[src/rtl/btn_pkg.sv]
// Shared types and default timing for the button debouncer.
// Optional feature macro: BUTTON_LONG_PRESS_EN (long-press pulse output).
package btn_pkg;

  typedef enum logic [1:0] {
    IDLE         = 2'd0,
    PRESS_WAIT   = 2'd1,
    PRESSED      = 2'd2,
    RELEASE_WAIT = 2'd3
  } btn_state_t;

  localparam int DEF_NUM_BTN         = 4;
  localparam int DEF_DEBOUNCE_CYCLES = 1_000_000;
  localparam int DEF_LONG_CYCLES     = 50_000_000;

  // Counter width large enough to hold the larger of the two timing limits.
  function automatic int cnt_width(input int a, input int b);
    int m;
    m = (a > b) ? a : b;
    return $clog2(m + 1);
  endfunction

endpackage

[src/rtl/btn_debounce_channel.sv]
// One debounced button channel: 2-flop synchronizer, four-state FSM,
// saturating counter and registered pulse outputs.
// Optional feature macro: BUTTON_LONG_PRESS_EN (long-press counting in PRESSED).
module btn_debounce_channel
  import btn_pkg::*;
#(
  parameter int DEBOUNCE_CYCLES = DEF_DEBOUNCE_CYCLES,
  parameter int LONG_CYCLES     = DEF_LONG_CYCLES
) (
  input  logic clk,
  input  logic rst_n,
  input  logic btn_raw,
  output logic btn_level,
  output logic btn_press,
  output logic btn_release,
  output logic btn_long
);

  localparam int CW = cnt_width(DEBOUNCE_CYCLES, LONG_CYCLES);
  localparam logic [CW-1:0] DEB_LAST = CW'(DEBOUNCE_CYCLES - 1);
  localparam logic [CW-1:0] CNT_MAX  = {CW{1'b1}};
  localparam logic [CW-1:0] CNT_ONE  = CW'(1);
  localparam logic [CW-1:0] CNT_ZERO = {CW{1'b0}};
`ifdef BUTTON_LONG_PRESS_EN
  localparam logic [CW-1:0] LONG_MAX  = CW'(LONG_CYCLES);
  localparam logic [CW-1:0] LONG_LAST = CW'(LONG_CYCLES - 1);
`endif

  logic          r_sync1;
  logic          r_sync2;
  logic          w_sample;
  btn_state_t    r_state;
  logic [CW-1:0] r_cnt;
  logic          r_level;
  logic          r_press;
  logic          r_release;
`ifdef BUTTON_LONG_PRESS_EN
  logic          r_long;
  logic          r_long_done;
`endif

  assign w_sample = r_sync2;

  // Two-flop synchronizer bringing the asynchronous pad into the clk domain.
  always_ff @(posedge clk or negedge rst_n) begin
    if (!rst_n) begin
      r_sync1 <= 1'b0;
      r_sync2 <= 1'b0;
    end else begin
      r_sync1 <= btn_raw;
      r_sync2 <= r_sync1;
    end
  end

  // Debounce FSM with its counter and registered level/pulse outputs.
  always_ff @(posedge clk or negedge rst_n) begin
    if (!rst_n) begin
      r_state   <= IDLE;
      r_cnt     <= CNT_ZERO;
      r_level   <= 1'b0;
      r_press   <= 1'b0;
      r_release <= 1'b0;
`ifdef BUTTON_LONG_PRESS_EN
      r_long      <= 1'b0;
      r_long_done <= 1'b0;
`endif
    end else begin
      r_press   <= 1'b0;
      r_release <= 1'b0;
`ifdef BUTTON_LONG_PRESS_EN
      r_long    <= 1'b0;
`endif
      case (r_state)
        IDLE: begin
          if (w_sample) begin
            r_state <= PRESS_WAIT;
            r_cnt   <= CNT_ONE;
          end else begin
            r_cnt   <= CNT_ZERO;
          end
        end
        PRESS_WAIT: begin
          if (!w_sample) begin
            // Glitch: drop back without any pulse.
            r_state <= IDLE;
            r_cnt   <= CNT_ZERO;
          end else if (r_cnt == DEB_LAST) begin
            r_state <= PRESSED;
            r_cnt   <= CNT_ZERO;
            r_level <= 1'b1;
            r_press <= 1'b1;
          end else if (r_cnt != CNT_MAX) begin
            r_cnt   <= r_cnt + CNT_ONE;
          end
        end
        PRESSED: begin
          if (!w_sample) begin
            r_state <= RELEASE_WAIT;
            r_cnt   <= CNT_ONE;
          end else begin
`ifdef BUTTON_LONG_PRESS_EN
            // Count held cycles; saturate at the long-press threshold.
            if (r_cnt != LONG_MAX) begin
              r_cnt <= r_cnt + CNT_ONE;
            end
            if ((r_cnt == LONG_LAST) && !r_long_done) begin
              r_long      <= 1'b1;
              r_long_done <= 1'b1;
            end
`else
            r_cnt <= CNT_ZERO;
`endif
          end
        end
        RELEASE_WAIT: begin
          if (w_sample) begin
            // Release bounce: still pressed.
            r_state <= PRESSED;
            r_cnt   <= CNT_ZERO;
          end else if (r_cnt == DEB_LAST) begin
            r_state   <= IDLE;
            r_cnt     <= CNT_ZERO;
            r_level   <= 1'b0;
            r_release <= 1'b1;
`ifdef BUTTON_LONG_PRESS_EN
            r_long_done <= 1'b0;
`endif
          end else if (r_cnt != CNT_MAX) begin
            r_cnt     <= r_cnt + CNT_ONE;
          end
        end
        default: begin
          r_state <= IDLE;
          r_cnt   <= CNT_ZERO;
          r_level <= 1'b0;
        end
      endcase
    end
  end

  assign btn_level   = r_level;
  assign btn_press   = r_press;
  assign btn_release = r_release;
`ifdef BUTTON_LONG_PRESS_EN
  assign btn_long    = r_long;
`else
  assign btn_long    = 1'b0;
`endif

endmodule

[src/rtl/button_debouncer.sv]
// Multi-channel button debouncer: NUM_BTN independent debounce channels.
// Optional feature macro: BUTTON_LONG_PRESS_EN (per-channel long-press pulse).
module button_debouncer
  import btn_pkg::*;
#(
  parameter int NUM_BTN         = DEF_NUM_BTN,
  parameter int DEBOUNCE_CYCLES = DEF_DEBOUNCE_CYCLES,
  parameter int LONG_CYCLES     = DEF_LONG_CYCLES
) (
  input  logic               clk,
  input  logic               rst_n,
  input  logic [NUM_BTN-1:0] btn_raw,
  output logic [NUM_BTN-1:0] btn_level,
  output logic [NUM_BTN-1:0] btn_press,
  output logic [NUM_BTN-1:0] btn_release,
  output logic [NUM_BTN-1:0] btn_long
);

  for (genvar g = 0; g < NUM_BTN; g++) begin : g_ch
    btn_debounce_channel #(
      .DEBOUNCE_CYCLES(DEBOUNCE_CYCLES),
      .LONG_CYCLES    (LONG_CYCLES)
    ) u_ch (
      .clk        (clk),
      .rst_n      (rst_n),
      .btn_raw    (btn_raw[g]),
      .btn_level  (btn_level[g]),
      .btn_press  (btn_press[g]),
      .btn_release(btn_release[g]),
      .btn_long   (btn_long[g])
    );
  end

endmodule

[config.mk]
export PLATFORM = asap7
export DESIGN_NAME = button_debouncer
export DESIGN_NICKNAME = d
export VERILOG_FILES = /design/src/rtl/btn_pkg.sv /design/src/rtl/btn_debounce_channel.sv /design/src/rtl/button_debouncer.sv
export SDC_FILE = /design/constraint.sdc
export NUM_CORES = 1
export LEC_CHECK = 0
export BUFFER_PORTS_ARGS = -buffer_cell BUFx2_ASAP7_75t_R
export CORE_UTILIZATION = 67
export CORNER = WC
export DETAILED_ROUTE_END_ITERATION = 7
export MAX_ROUTING_LAYER = M5
export PLACE_DENSITY_LB_ADDON = 0.3
export SLEW_MARGIN = 20
export SYNTH_ARGS = -nofsm -noshare
export SYNTH_HDL_FRONTEND = slang
export SYNTH_SLANG_ARGS = --single-unit
[constraint.sdc]
# times in ps, capacitances in fF
create_clock -name clk -period 1650 [get_ports clk]
set_clock_uncertainty 20 [all_clocks]
set_input_delay 82.5 -clock clk [delete_from_list [all_inputs] [get_ports clk]]
set_output_delay 82.5 -clock clk [all_outputs]
set_load 10 [all_outputs]
* Word-level counts from Yosys, hierarchy flattened
Index checks and enable logic that the tools add are counted.
W data, S select, Z words.
** Word-level totals
- Flip-flop bits (word level) :: 132
- Input bits :: 6
- Output and inout port bits :: 16
- Word-level logic and storage cells :: 196
** Operators by class
- Add/sub/neg operators :: 4
- Eq/ne operators :: 52
- Mux-type cells :: 96
- Reduce and logical (&&, ||, !) cells :: 16
** Operators by type and width (number)
- $mux W26 :: 16
- $pmux W26 S4 :: 4
- $add A26 B1 Y26 const B :: 4
- $eq A26 B20 Y1 const B :: 4
- $ne A26 B26 Y1 const B :: 4
- $mux W2 :: 24
- $mux W1 :: 44
- $ne A2 B1 Y1 const B :: 16
- $pmux W2 S4 :: 4
- $reduce_and A5 Y1 :: 4
- $eq A2 B2 Y1 const B :: 8
- $ne A2 B2 Y1 const B :: 8
- $reduce_and A4 Y1 :: 4
- $ne A3 B1 Y1 const B :: 4
- $ne A3 B3 Y1 const B :: 4
- $eq A2 B1 Y1 const B :: 4
- $logic_not A2 Y1 :: 4
- $pmux W1 S2 :: 4
- $reduce_bool A2 Y1 :: 4

* Longest topological paths before layout
Gate-level depths: netlist of the first run.
- Word-level depth :: 5
- Depth in mapped cells :: 8
- Mapped depth without buffers :: 5

* Cells and area by module
From an unflattened synthesis of the first run, not the netlist that was laid out.
** Second synthesis, totals
- Cells, all modules :: 719
- Area, all modules :: 110.021 um^2
** By module, submodules not included
- btn_debounce_channel (g_ch[0].u_ch ...) :: instances 3, cells each 182, area each 27.789 um^2, seq. area each 12.510 um^2
- btn_debounce_channel (g_ch[3].u_ch) :: instances 1, cells each 173, area each 26.652 um^2, seq. area each 12.510 um^2

* Worst setup path after synthesis of the first run
No wires, ideal clock.
- Path kind :: reg2reg
- From :: reg g_ch[0].u_ch.r_cnt[8]
- To :: reg g_ch[0].u_ch.r_cnt[19]
- Setup time :: 32.4 ps
- Data arrival time :: 496.4 ps
- Data required time :: 1597.6 ps
- Setup slack :: 1101.1 ps
- Cell stages (with the launch flop) :: 9
- Path buffers :: 3
- Clock period less this slack :: 548.9 ps
- Path through :: DFFASRHQNx1 BUFx6f OR5x2 OR4x1 BUFx6f OR5x1 OAI21x1 OA211x2 BUFx6f
** On the way
- Word-level cells in the longest chain between the ends :: 5
- Elaborated cells between the ends (all ways) :: 8
- Classes of those cells :: add/sub: 1; eq/ne: 2; mux: 5
** Ends and longest elaborated chain
- start: declaration :: RTL line btn_debounce_channel.sv:33 : logic [CW-1:0] r_cnt;
- start signal: assignment :: RTL line btn_debounce_channel.sv:93 : r_cnt <= r_cnt + CNT_ONE;
- start signal: assignment :: RTL line btn_debounce_channel.sv:129 : r_cnt <= r_cnt + CNT_ONE;
- $add A26 B1 Y26 or $ne A26 B26 Y1 (tied branches)
- $mux W26 :: RTL line btn_debounce_channel.sv:92, btn_debounce_channel.sv:128
- $mux W26 * :: RTL line btn_debounce_channel.sv:120 : end else if (r_cnt == DEB_LAST) begin
- $mux W26, on equally long branches :: RTL line btn_debounce_channel.sv:116, btn_debounce_channel.sv:83
- $pmux W26 S4 * :: RTL line btn_debounce_channel.sv:73 : case (r_state)
Every way passes the cells marked *; elsewhere a longest branch is shown, timed or not.
A chain may end at the register's enable or synchronous reset.

* Worst setup path after layout of the first run
- From :: reg g_ch[3].u_ch.r_cnt[0]
- To :: reg g_ch[3].u_ch.r_cnt[0]
** On the way
- Word-level cells in the longest chain between the ends :: 5
- Elaborated cells between the ends (all ways) :: 8
- Classes of those cells :: add/sub: 1; eq/ne: 2; mux: 5
** Ends and longest elaborated chain
- start: declaration :: RTL line btn_debounce_channel.sv:33
- start signal: assignment :: RTL line btn_debounce_channel.sv:93
- start signal: assignment :: RTL line btn_debounce_channel.sv:129
- $add A26 B1 Y26 or $ne A26 B26 Y1 (tied branches)
- $mux W26 :: RTL line btn_debounce_channel.sv:92, btn_debounce_channel.sv:128
- $mux W26 * :: RTL line btn_debounce_channel.sv:87 : end else if (r_cnt == DEB_LAST) begin
- $mux W26, on equally long branches :: RTL line btn_debounce_channel.sv:116, btn_debounce_channel.sv:83
- $pmux W26 S4 * :: RTL line btn_debounce_channel.sv:73
Marked as above.

==> results of run 1 <==
[power by group]
group / leakage (nW) / switching (mW) / internal, mW
sequential: 248 / 0.000788 / 0.0431
clock: 123 / 0.0287 / 0.0575
combinational: 835 / 0.00540 / 0.00210
total: 1210 / 0.0349 / 0.103
[logic make-up after synthesis]
kind of cell    Yosys count  share of synthesized area (%)
other cells               2                         0.0829
buf+inv                 148                           9.29
xor+xnor                 16                           2.43
flops                   132                           47.4
compound gates          147                           16.4
simple gates            265                           24.4
[flip-flops by register name (all words and copies together) (netlist names)]
signal / cells
g_ch.u_ch.r_state: 8
g_ch.u_ch.r_sync1: 4
g_ch.u_ch.r_cnt: 104
g_ch.u_ch.r_sync2: 4
g_ch.u_ch.btn_level: 4
g_ch.u_ch.btn_press: 4
g_ch.u_ch.btn_release: 4
[cells in the final DEF, fill, tap and decap left out, types with 10 or more instances in the layout]
cell type	count
DFFASRHQNx1	132
TIEHIx1	132
OAI21x1	63
INVx1	57
OA211x2	47
OR3x1	44
AND3x1	43
OR4x1	35
BUFx2	33
NAND2x1	28
OR2x2	26
BUFx10	24
AND2x2	18
NOR2x1	17
AND4x1	15
OA21x2	12
OR5x1	10
[worst min-delay path, delay by kind of cell]
family / cells / cell delay [ps]
buf+inv: 4 / 113
[worst min path at each step]
| stage | from | endpoint | slack, ps | depth (start not counted) |
|---|---|---|---|---|
| floorplan | rst_n | g_ch[0].u_ch.btn_level | 34 | 0 |
| global placement | g_ch[1].u_ch.r_sync1 | g_ch[1].u_ch.r_sync2 | 49 | 1 |
| detailed placement | g_ch[2].u_ch.r_sync1 | g_ch[2].u_ch.r_sync2 | 49 | 1 |
| CTS | rst_n | g_ch[2].u_ch.r_cnt[9] | 13 | 2 |
| global route | rst_n | g_ch[2].u_ch.r_cnt[3] | 7 | 4 |
| finish | rst_n | g_ch[2].u_ch.r_cnt[4] | 10 | 4 |
[through the flow]
stage	instance area, sq um	worst slack (ps)	util (%)
4_1_cts	115	1026	74.5
6_report	116	1018	75.2
3_3_place_gp	108	1014	69.9
2_1_floorplan	111	1101	-
3_5_place_dp	108	1039	70.0
5_1_grt	116	1011	75.2
[routing by layer]
layer | global-route usage [%] | share of wire [%] | vias to the layer above
M1 | - | - | 2533
M2 | 22.9 | 36 | 3908
M3 | 21.2 | 55 | 387
M4 | 2.72 | 7.5 | 30
M5 | 1.92 | 1.1 | 0
M6 | - | 0 | 0
M7 | - | 0 | -
[area by class of cell]
class,count,share of cell area (%)
Sequential cell,132,43.0
Timing Repair Buffer,41,3.19
Inverter,57,2.14
Clock buffer,30,5.04
Tie cell,136,5.11
Tap cell,92,2.30
Multi-Input combinational cell,428,39.1
Clock inverter,2,0.150
==> impl_metrics.json, run 1 <==
{
  "status": "finished, final reports clean",
  "fin_crit_ps": 632,
  "max_cap_violations": 0,
  "slew_headroom_pct": 33.5,
  "ant_nets": 0,
  "end_kind": "flip-flop",
  "synthCells": 710,
  "crit_type": "reg2reg",
  "overflow": 0,
  "crit_family": "simple AND/OR/NAND/NOR gates",
  "grt_pass1_vias": 6168,
  "ys_warn_count": 1,
  "cts_buffers": 17,
  "finalHoldViolations": 0,
  "stdcell_count": 918,
  "gp_congestion": 0.649,
  "port_buffers": 17,
  "dr.pass1.iters": 5,
  "syn2layout_area_growth_pct": 10.4,
  "setup_viol": 0,
  "multi_input_area_sq_um": 45.5,
  "synth_top_area_share_pct": 47.4,
  "worst-path-buf-inv": 2,
  "post-dp-hpwl_um": 1140,
  "worst-path-max-fanout": 13,
  "crit_end": "g_ch[3].u_ch.r_cnt[0]",
  "wirelength_um": 1700,
  "fp.dieH_um": 14.5,
  "grt_pass1_wl_um": 2820,
  "fin_tns_setup_ps": 0,
  "cpMaxStageDelayCell": "DFFASRHQNx1",
  "cts_tree": "built",
  "core.rowCount": 46,
  "vias": 6858,
  "vias_per_cell": 7.47,
  "r2r_end": "g_ch[3].u_ch.r_cnt[0]",
  "async_flop_share_pct": 100,
  "final_max_slew_viol_count": 0,
  "path_cells": "OR4x1 -> OR3x1 -> NOR2x1 -> BUFx4f -> BUFx3 -> OR3x1 -> AND2x2",
  "cts_buffer_depth": 2,
  "first_iter_violations": 244,
  "startpoint": "g_ch[3].u_ch.r_cnt[0]",
  "yosys-top-cells-count": "DFFASRHQNx1, BUFx2, OAI21x1, INVx1, OA211x2",
  "powerDensity_nw_per_um2": 1190,
  "reg2reg_depth": 7,
  "regArea_sq_um": 50.0,
  "dieArea_sq_um": 212,
  "r2r-start": "g_ch[3].u_ch.r_cnt[0]",
  "cts_repair_resize_count": 0,
  "core_sq_um": 155,
  "r2r_slack_ps": 1018,
  "p_leak_nw": 1210,
  "yosysSeqAreaShare_pct": 47.4,
  "drc": 0,
  "ir_drop_v": 0.000672,
  "syn_area_per_cell_sq_um": 0.149,
  "rsz0062_at_grt": "no",
  "die_w_um": 14.5,
  "cts_root_buf": "BUFx4",
  "nFillCells": 713,
  "synth_top_cell_by_area": "DFFASRHQNx1",
  "h-tree-depth": 4,
  "grt_max_degree": 89,
  "cts.sinks": 132,
  "m3_length_um": 934,
  "drive_gt1_share_pct": 24.6,
  "hold_class": "in2async",
  "dominantRegCellSynth": "DFFASRHQNx1",
  "start_util_pct": 68.1,
  "grt_usage_pct": 13.0,
  "crit_top_cell": "OR3x1",
  "yosysMostFrequentCell": "DFFASRHQNx1",
  "antennaDiodeCount": 0,
  "placed_cells": 867,
  "cp.depth": 7,
  "io_pins": 22,
  "critPathMaxStageDelay_ps": 115,
  "wl_m4_um": 128,
  "worst_slew_pin_slew_ps": 213,
  "fin_nets": 819,
  "clkSlewWorstSetupHoldPaths_ps": 23,
  "route.layer.m2.wl_um": 616,
  "synthTopCellsByArea": "DFFASRHQNx1, OAI21x1, OA211x2, BUFx2, OR3x1",
  "power.total_uw": 139,
  "fin_crit_sh_pct": 38.3,
  "timing.hold.ws_ps": 9.78,
  "fmaxAchievable_ghz": 1.58,
  "wl_per_cell_um": 1.85,
  "worstPathArrival_ps": 706,
  "crit_required_ps": 1724,
  "clock_latency_ps": 124,
  "ys_ff_latch": 132,
  "postCtsSetupBuffers": 0,
  "syn_area_sq_um": 105,
  "cts_hold_buffers": 13,
  "cp-start-kind": "flip-flop",
  "ys_types": 36
}
Note: power is estimated with default switching activity, not from simulation.
==> inputs of run 2 (changes only) <==
Settings changed: CORE_UTILIZATION 67 to 63.
Clock period 1650 ps to 630 ps, I/O delays scaled along.
==> run 2 against run 1 <==
  * Clock power is 140% higher
  * Final cell count grew 1.4%
  * Die area increased by 5.5%
  * Largest cell class unchanged
  * Global-route usage fell by 0.69 points
  * Highest routed layer unchanged
==> impl_metrics.json, run 2 (synthesized netlist as in run 1, its figures left out) <==
{
  "fin_nets": 830,
  "cp-start-kind": "flip-flop",
  "cts.sinks": 132,
  "core.rowCount": 47,
  "cts_root_buf": "BUFx4",
  "reg.largest.list": "g_ch.u_ch.r_cnt (104), g_ch.u_ch.r_state (8)",
  "fmaxAchievable_ghz": 1.76,
  "first_iter_violations": 237,
  "pwr-share-clk_pct": 60.4,
  "die_w_um": 14.9,
  "drc": 0,
  "startpoint": "g_ch[3].u_ch.r_cnt[5]",
  "crit_required_ps": 699,
  "r2r-start": "g_ch[3].u_ch.r_cnt[5]",
  "final_max_slew_viol_count": 0,
  "worst_slew_pin_slew_ps": 208,
  "stdcell_count": 931,
  "syn2layout_area_growth_pct": 10.2,
  "ant_nets": 0,
  "drive_gt1_share_pct": 25.6,
  "rsz0062_at_grt": "no",
  "p_sw_share_pct": 27.0,
  "r2r_end": "g_ch[3].u_ch.r_cnt[0]",
  "end_kind": "flip-flop",
  "fin_crit_ps": 567,
  "max_cap_violations": 0,
  "worst-path-max-fanout": 23,
  "core_sq_um": 164,
  "ir_drop_v": 0.00128,
  "wirelength_um": 1690,
  "p_comb_share_pct": 6.0,
  "reg2reg_depth": 6,
  "grt_usage_pct": 12.3,
  "dieArea_sq_um": 223,
  "timing.hold.ws_ps": 18.7,
  "nFillCells": 759,
  "largest_reg_flops": 104,
  "crit_type": "reg2reg",
  "cts_hold_buffers": 24,
  "h-tree-depth": 4,
  "p_leak_nw": 1180,
  "clkSlewWorstSetupHoldPaths_ps": 23,
  "fin_crit_sh_pct": 90.0,
  "postCtsSetupBuffers": 0,
  "antennaDiodeCount": 0,
  "worstPathArrival_ps": 637,
  "grt_pass1_wl_um": 2850,
  "port_buffers": 17,
  "cts_tree": "built",
  "powerDensity_nw_per_um2": 2950,
  "fp.dieH_um": 14.9,
  "slew_headroom_pct": 34.9,
  "seqPwrFrac_pct": 33.6,
  "io_pins": 22,
  "worst-path-buf-inv": 1,
  "post-dp-hpwl_um": 1140,
  "r2r_slack_ps": 63,
  "setup_slack_ps": 62.8,
  "p_int_uw": 249,
  "finalHoldViolations": 0,
  "grt_max_degree": 70,
  "crit_top_cell": "OR3x1",
  "cp.depth": 6,
  "most-common-layout-cells": "DFFASRHQNx1, TIEHIx1, OAI21x1",
  "fin_tns_setup_ps": 0,
  "dr.pass1.iters": 4,
  "clock_latency_ps": 123,
  "largest-register": "g_ch.u_ch.r_cnt",
  "crit_family": "simple AND/OR/NAND/NOR gates",
  "overflow": 0,
  "critPathMaxStageDelay_ps": 130,
  "placed_cells": 874,
  "status": "finished, final reports clean",
  "cpMaxStageDelayCell": "DFFASRHQNx1",
  "cts_buffer_depth": 2,
  "cts_buffers": 17,
  "vias": 6848,
  "setup_viol": 0,
  "grt_pass1_vias": 6213,
  "start_util_pct": 64.4,
  "switching_power_uw": 92.5,
  "hold_class": "in2async",
  "gp_congestion": 0.617,
  "dpl_worst_slack_ps": 82.7,
  "vias_per_cell": 7.36,
  "wl_per_cell_um": 1.82,
  "path_cells": "OR5x1 -> OR3x1 -> NOR2x1 -> BUFx2 -> OR3x1 -> AND2x2"
}
## run 2: cell count changes in the layout (fill, tap and decap cells not counted), sizes merged
cell / change
BUF: +8
INV: +3
## run 2: per-layer routing
metal / vias to the layer above / track usage [%] / wire (um)
M7: - / - / 0
M6: 0 / - / 0
M5: 0 / 2.06 / 22
M4: 30 / 2.69 / 148
M3: 429 / 19.8 / 919
M2: 3834 / 21.7 / 600
M1: 2555 / - / -
## run 2: power by group through the flow
| stage | Sequential [mW] | Combinational, mW | Clock (mW) |
|---|---|---|---|
| after CTS | 0.115 | 0.0202 | 0.208 |
| after global placement | 0.117 | 0.0178 | 0 |
| after global routing | 0.115 | 0.0220 | 0.215 |
| after floorplan | 0.117 | 0.0141 | 0 |
| final | 0.115 | 0.0205 | 0.207 |
| after detailed placement | 0.118 | 0.0181 | 0 |
## run 2: layout make-up
class                           count  area [sq um]  area share (%)
Tie cell                          136          5.95            5.12
Tap cell                           94          2.74            2.36
Multi-Input combinational cell    428          45.5            39.2
Inverter                           57          2.49            2.14
Clock buffer                       27          5.07            4.36
Sequential cell                   132          50.0            43.0
Clock inverter                      5         0.408           0.351
Timing Repair Buffer               52          4.02            3.46
## run 2: worst max-delay path by stage
stage | slack, ps | end
after CTS | 70 | g_ch[3].u_ch.r_cnt[0]
after global routing | 51 | g_ch[3].u_ch.r_cnt[0]
after global placement | 90 | g_ch[0].u_ch.r_cnt[16]
after floorplan | 81 | g_ch[0].u_ch.r_cnt[19]
final | 63 | g_ch[3].u_ch.r_cnt[0]
after detailed placement | 83 | g_ch[0].u_ch.r_cnt[16]
## run 2: per-stage QoR
stage | utilization, % | area (sq um) | power (mW)
floorplan | - | 111 | 0.131
global placement | 66.5 | 109 | 0.135
detailed placement | 66.5 | 109 | 0.136
CTS | 71.0 | 116 | 0.343
global route | 71.0 | 116 | 0.352
finish | 71.0 | 116 | 0.343
## run 2: worst register-to-register path, stage by stage (launching register included)
cell,delay [ps]
DFFASRHQNx1,130
OR5x1,84
OR3x1,95
NOR2x1,36
BUFx2,89
OR3x1,51
AND2x2,28
==> inputs of run 3 (changes only) <==
Settings changed: GPL_TIMING_DRIVEN set to 0.
==> run 3 against run 2 <==
  * Design area is 5.8% higher
  * Wire length up 5.7%
  * Highest routed layer unchanged
  * Maximum frequency fell by 2.1%
  * Count of clock-buffer cells in the layout down 2
  * Largest cell class unchanged
  * Register-to-register slack worse by 12 ps
  * Sequential power barely moved
  * Die area unchanged
  * Setup slack worse by 12 ps
  * Critical endpoint is now g_ch[2].u_ch.r_cnt[22]
  * Combinational power increased by 13%
  * Critical path depth increased by 2
  * Worst hold slack lost 2.3 ps
  * Power decreased by 4.2%
==> impl_metrics.json, run 3 (synthesized netlist as in run 1, its figures left out) <==
{
  "fin_nets": 913,
  "setup_viol": 0,
  "power.total_uw": 328,
  "status": "finished, final reports clean",
  "rsz0062_at_grt": "no",
  "io_pins": 22,
  "fin_crit_sh_pct": 92.0,
  "fmaxAchievable_ghz": 1.73,
  "stdcell_count": 1014,
  "vias_per_cell": 7.13,
  "dpl_cell_area_sq_um": 116,
  "most-common-layout-cells": "DFFASRHQNx1, TIEHIx1, BUFx2",
  "drive_gt1_share_pct": 32.3,
  "core.rowCount": 47,
  "final_area_sq_um": 123,
  "finalHoldViolations": 0,
  "cts_buffers": 17,
  "max_cap_violations": 0,
  "overflow": 0,
  "powerDensity_nw_per_um2": 2670,
  "post-dp-hpwl_um": 1280,
  "cts_tree": "built",
  "grt_pass1_vias": 6681,
  "vias": 7234,
  "crit_type": "reg2reg",
  "hold_class": "in2reg",
  "ir_drop_v": 0.00118,
  "h-tree-depth": 4,
  "wl_per_cell_um": 1.76,
  "first_iter_violations": 229,
  "clock_latency_ps": 126,
  "ant_nets": 0,
  "largest-register": "g_ch.u_ch.r_cnt",
  "wirelength_um": 1790,
  "clkSlewWorstSetupHoldPaths_ps": 22,
  "largest_reg_flops": 104,
  "placed_cells": 957,
  "antennaDiodeCount": 0,
  "gp_congestion": 0.594,
  "cts_buffer_depth": 2,
  "grt_usage_pct": 13.2,
  "drc": 0,
  "syn2layout_area_growth_pct": 16.7,
  "p_leak_nw": 1390,
  "worst_slew_pin_slew_ps": 111,
  "dr.pass1.iters": 4,
  "start_util_pct": 64.4,
  "cts.sinks": 132,
  "core_sq_um": 164,
  "cts_root_buf": "BUFx4",
  "worstPathArrival_ps": 675,
  "dieArea_sq_um": 223,
  "fin_crit_ps": 579,
  "die_w_um": 14.9,
  "crit_required_ps": 726,
  "end_kind": "flip-flop",
  "fp.dieH_um": 14.9,
  "cp-start-kind": "flip-flop",
  "slew_headroom_pct": 65.2,
  "reg.largest.list": "g_ch.u_ch.r_cnt (104), g_ch.u_ch.r_state (8)",
  "worst-path-max-fanout": 10,
  "final_max_slew_viol_count": 0,
  "fin_tns_setup_ps": 0,
  "grt_max_degree": 49,
  "port_buffers": 17,
  "grt_pass1_wl_um": 3040
}
## run 3: path summary, 6_finish.rpt
check	startpoint	endpoint	slack (ps)	cells after the start
setup / recovery	g_ch[2].u_ch.r_cnt[0]	g_ch[2].u_ch.r_cnt[22]	51	8
hold / removal	btn_raw[1]	g_ch[1].u_ch.r_sync1	16	6
setup reg to reg	g_ch[2].u_ch.r_cnt[0]	g_ch[2].u_ch.r_cnt[22]	51	8
hold reg to reg	g_ch[3].u_ch.r_sync1	g_ch[3].u_ch.r_sync2	46	1
max in group asynchronous	rst_n	g_ch[0].u_ch.r_cnt[21]	396	8
min in group asynchronous	rst_n	g_ch[2].u_ch.r_cnt[19]	17	6
## run 3: worst max-delay path, stage by stage (launching register included)
cell	delay [ps]
DFFASRHQNx1	116
OR4x1	72
BUFx6f	36
OR3x1	68
NOR2x2	34
AOI211x1	67
BUFx3	63
OA211x2	62
BUFx3	28
## run 3: cell type report
class,instances,area (sq um)
plain buffers,91,7.30
clock buffers,25,4.39
clock inverters,7,0.554
fillers,741,40.7
inverters,57,2.49
multi-input cells,428,45.5
flip-flops and latches,132,50.0
well taps,94,2.74
tie cells,136,5.95
repair buffers,44,4.02
## run 3: through the flow
stage | hold WS (ps) | utilization [%] | setup WS (ps)
2_1_floorplan | -16.7 | - | 81.1
3_3_place_gp | 18.2 | 70.4 | 68.6
3_5_place_dp | 18.4 | 70.9 | 61.1
5_1_grt | 9.30 | 75.1 | 37.4
4_1_cts | 14.9 | 75.1 | 52.2
6_report | 16.4 | 75.1 | 50.7
## run 3: what timing repair did
item	in CTS	in global routing
setup endpoints to repair	0	0
hold buffers	25	0
setup buffers	0	0
endpoints found under the hold margin	94	0
## run 3: routing by layer
metal	wire length (um)	part of all wire, %	track usage, %
M7	0	0	-
M6	0	0	-
M5	26	1.5	2.12
M4	133	7.4	2.67
M3	989	55	22.0
M2	637	36	22.3
## run 3: power breakdown
part | internal [mW] | switching, mW | total, mW
logic | 0.00736 | 0.0147 | 0.0231
registers | 0.113 | 0.00211 | 0.115
clock network | 0.114 | 0.0761 | 0.190
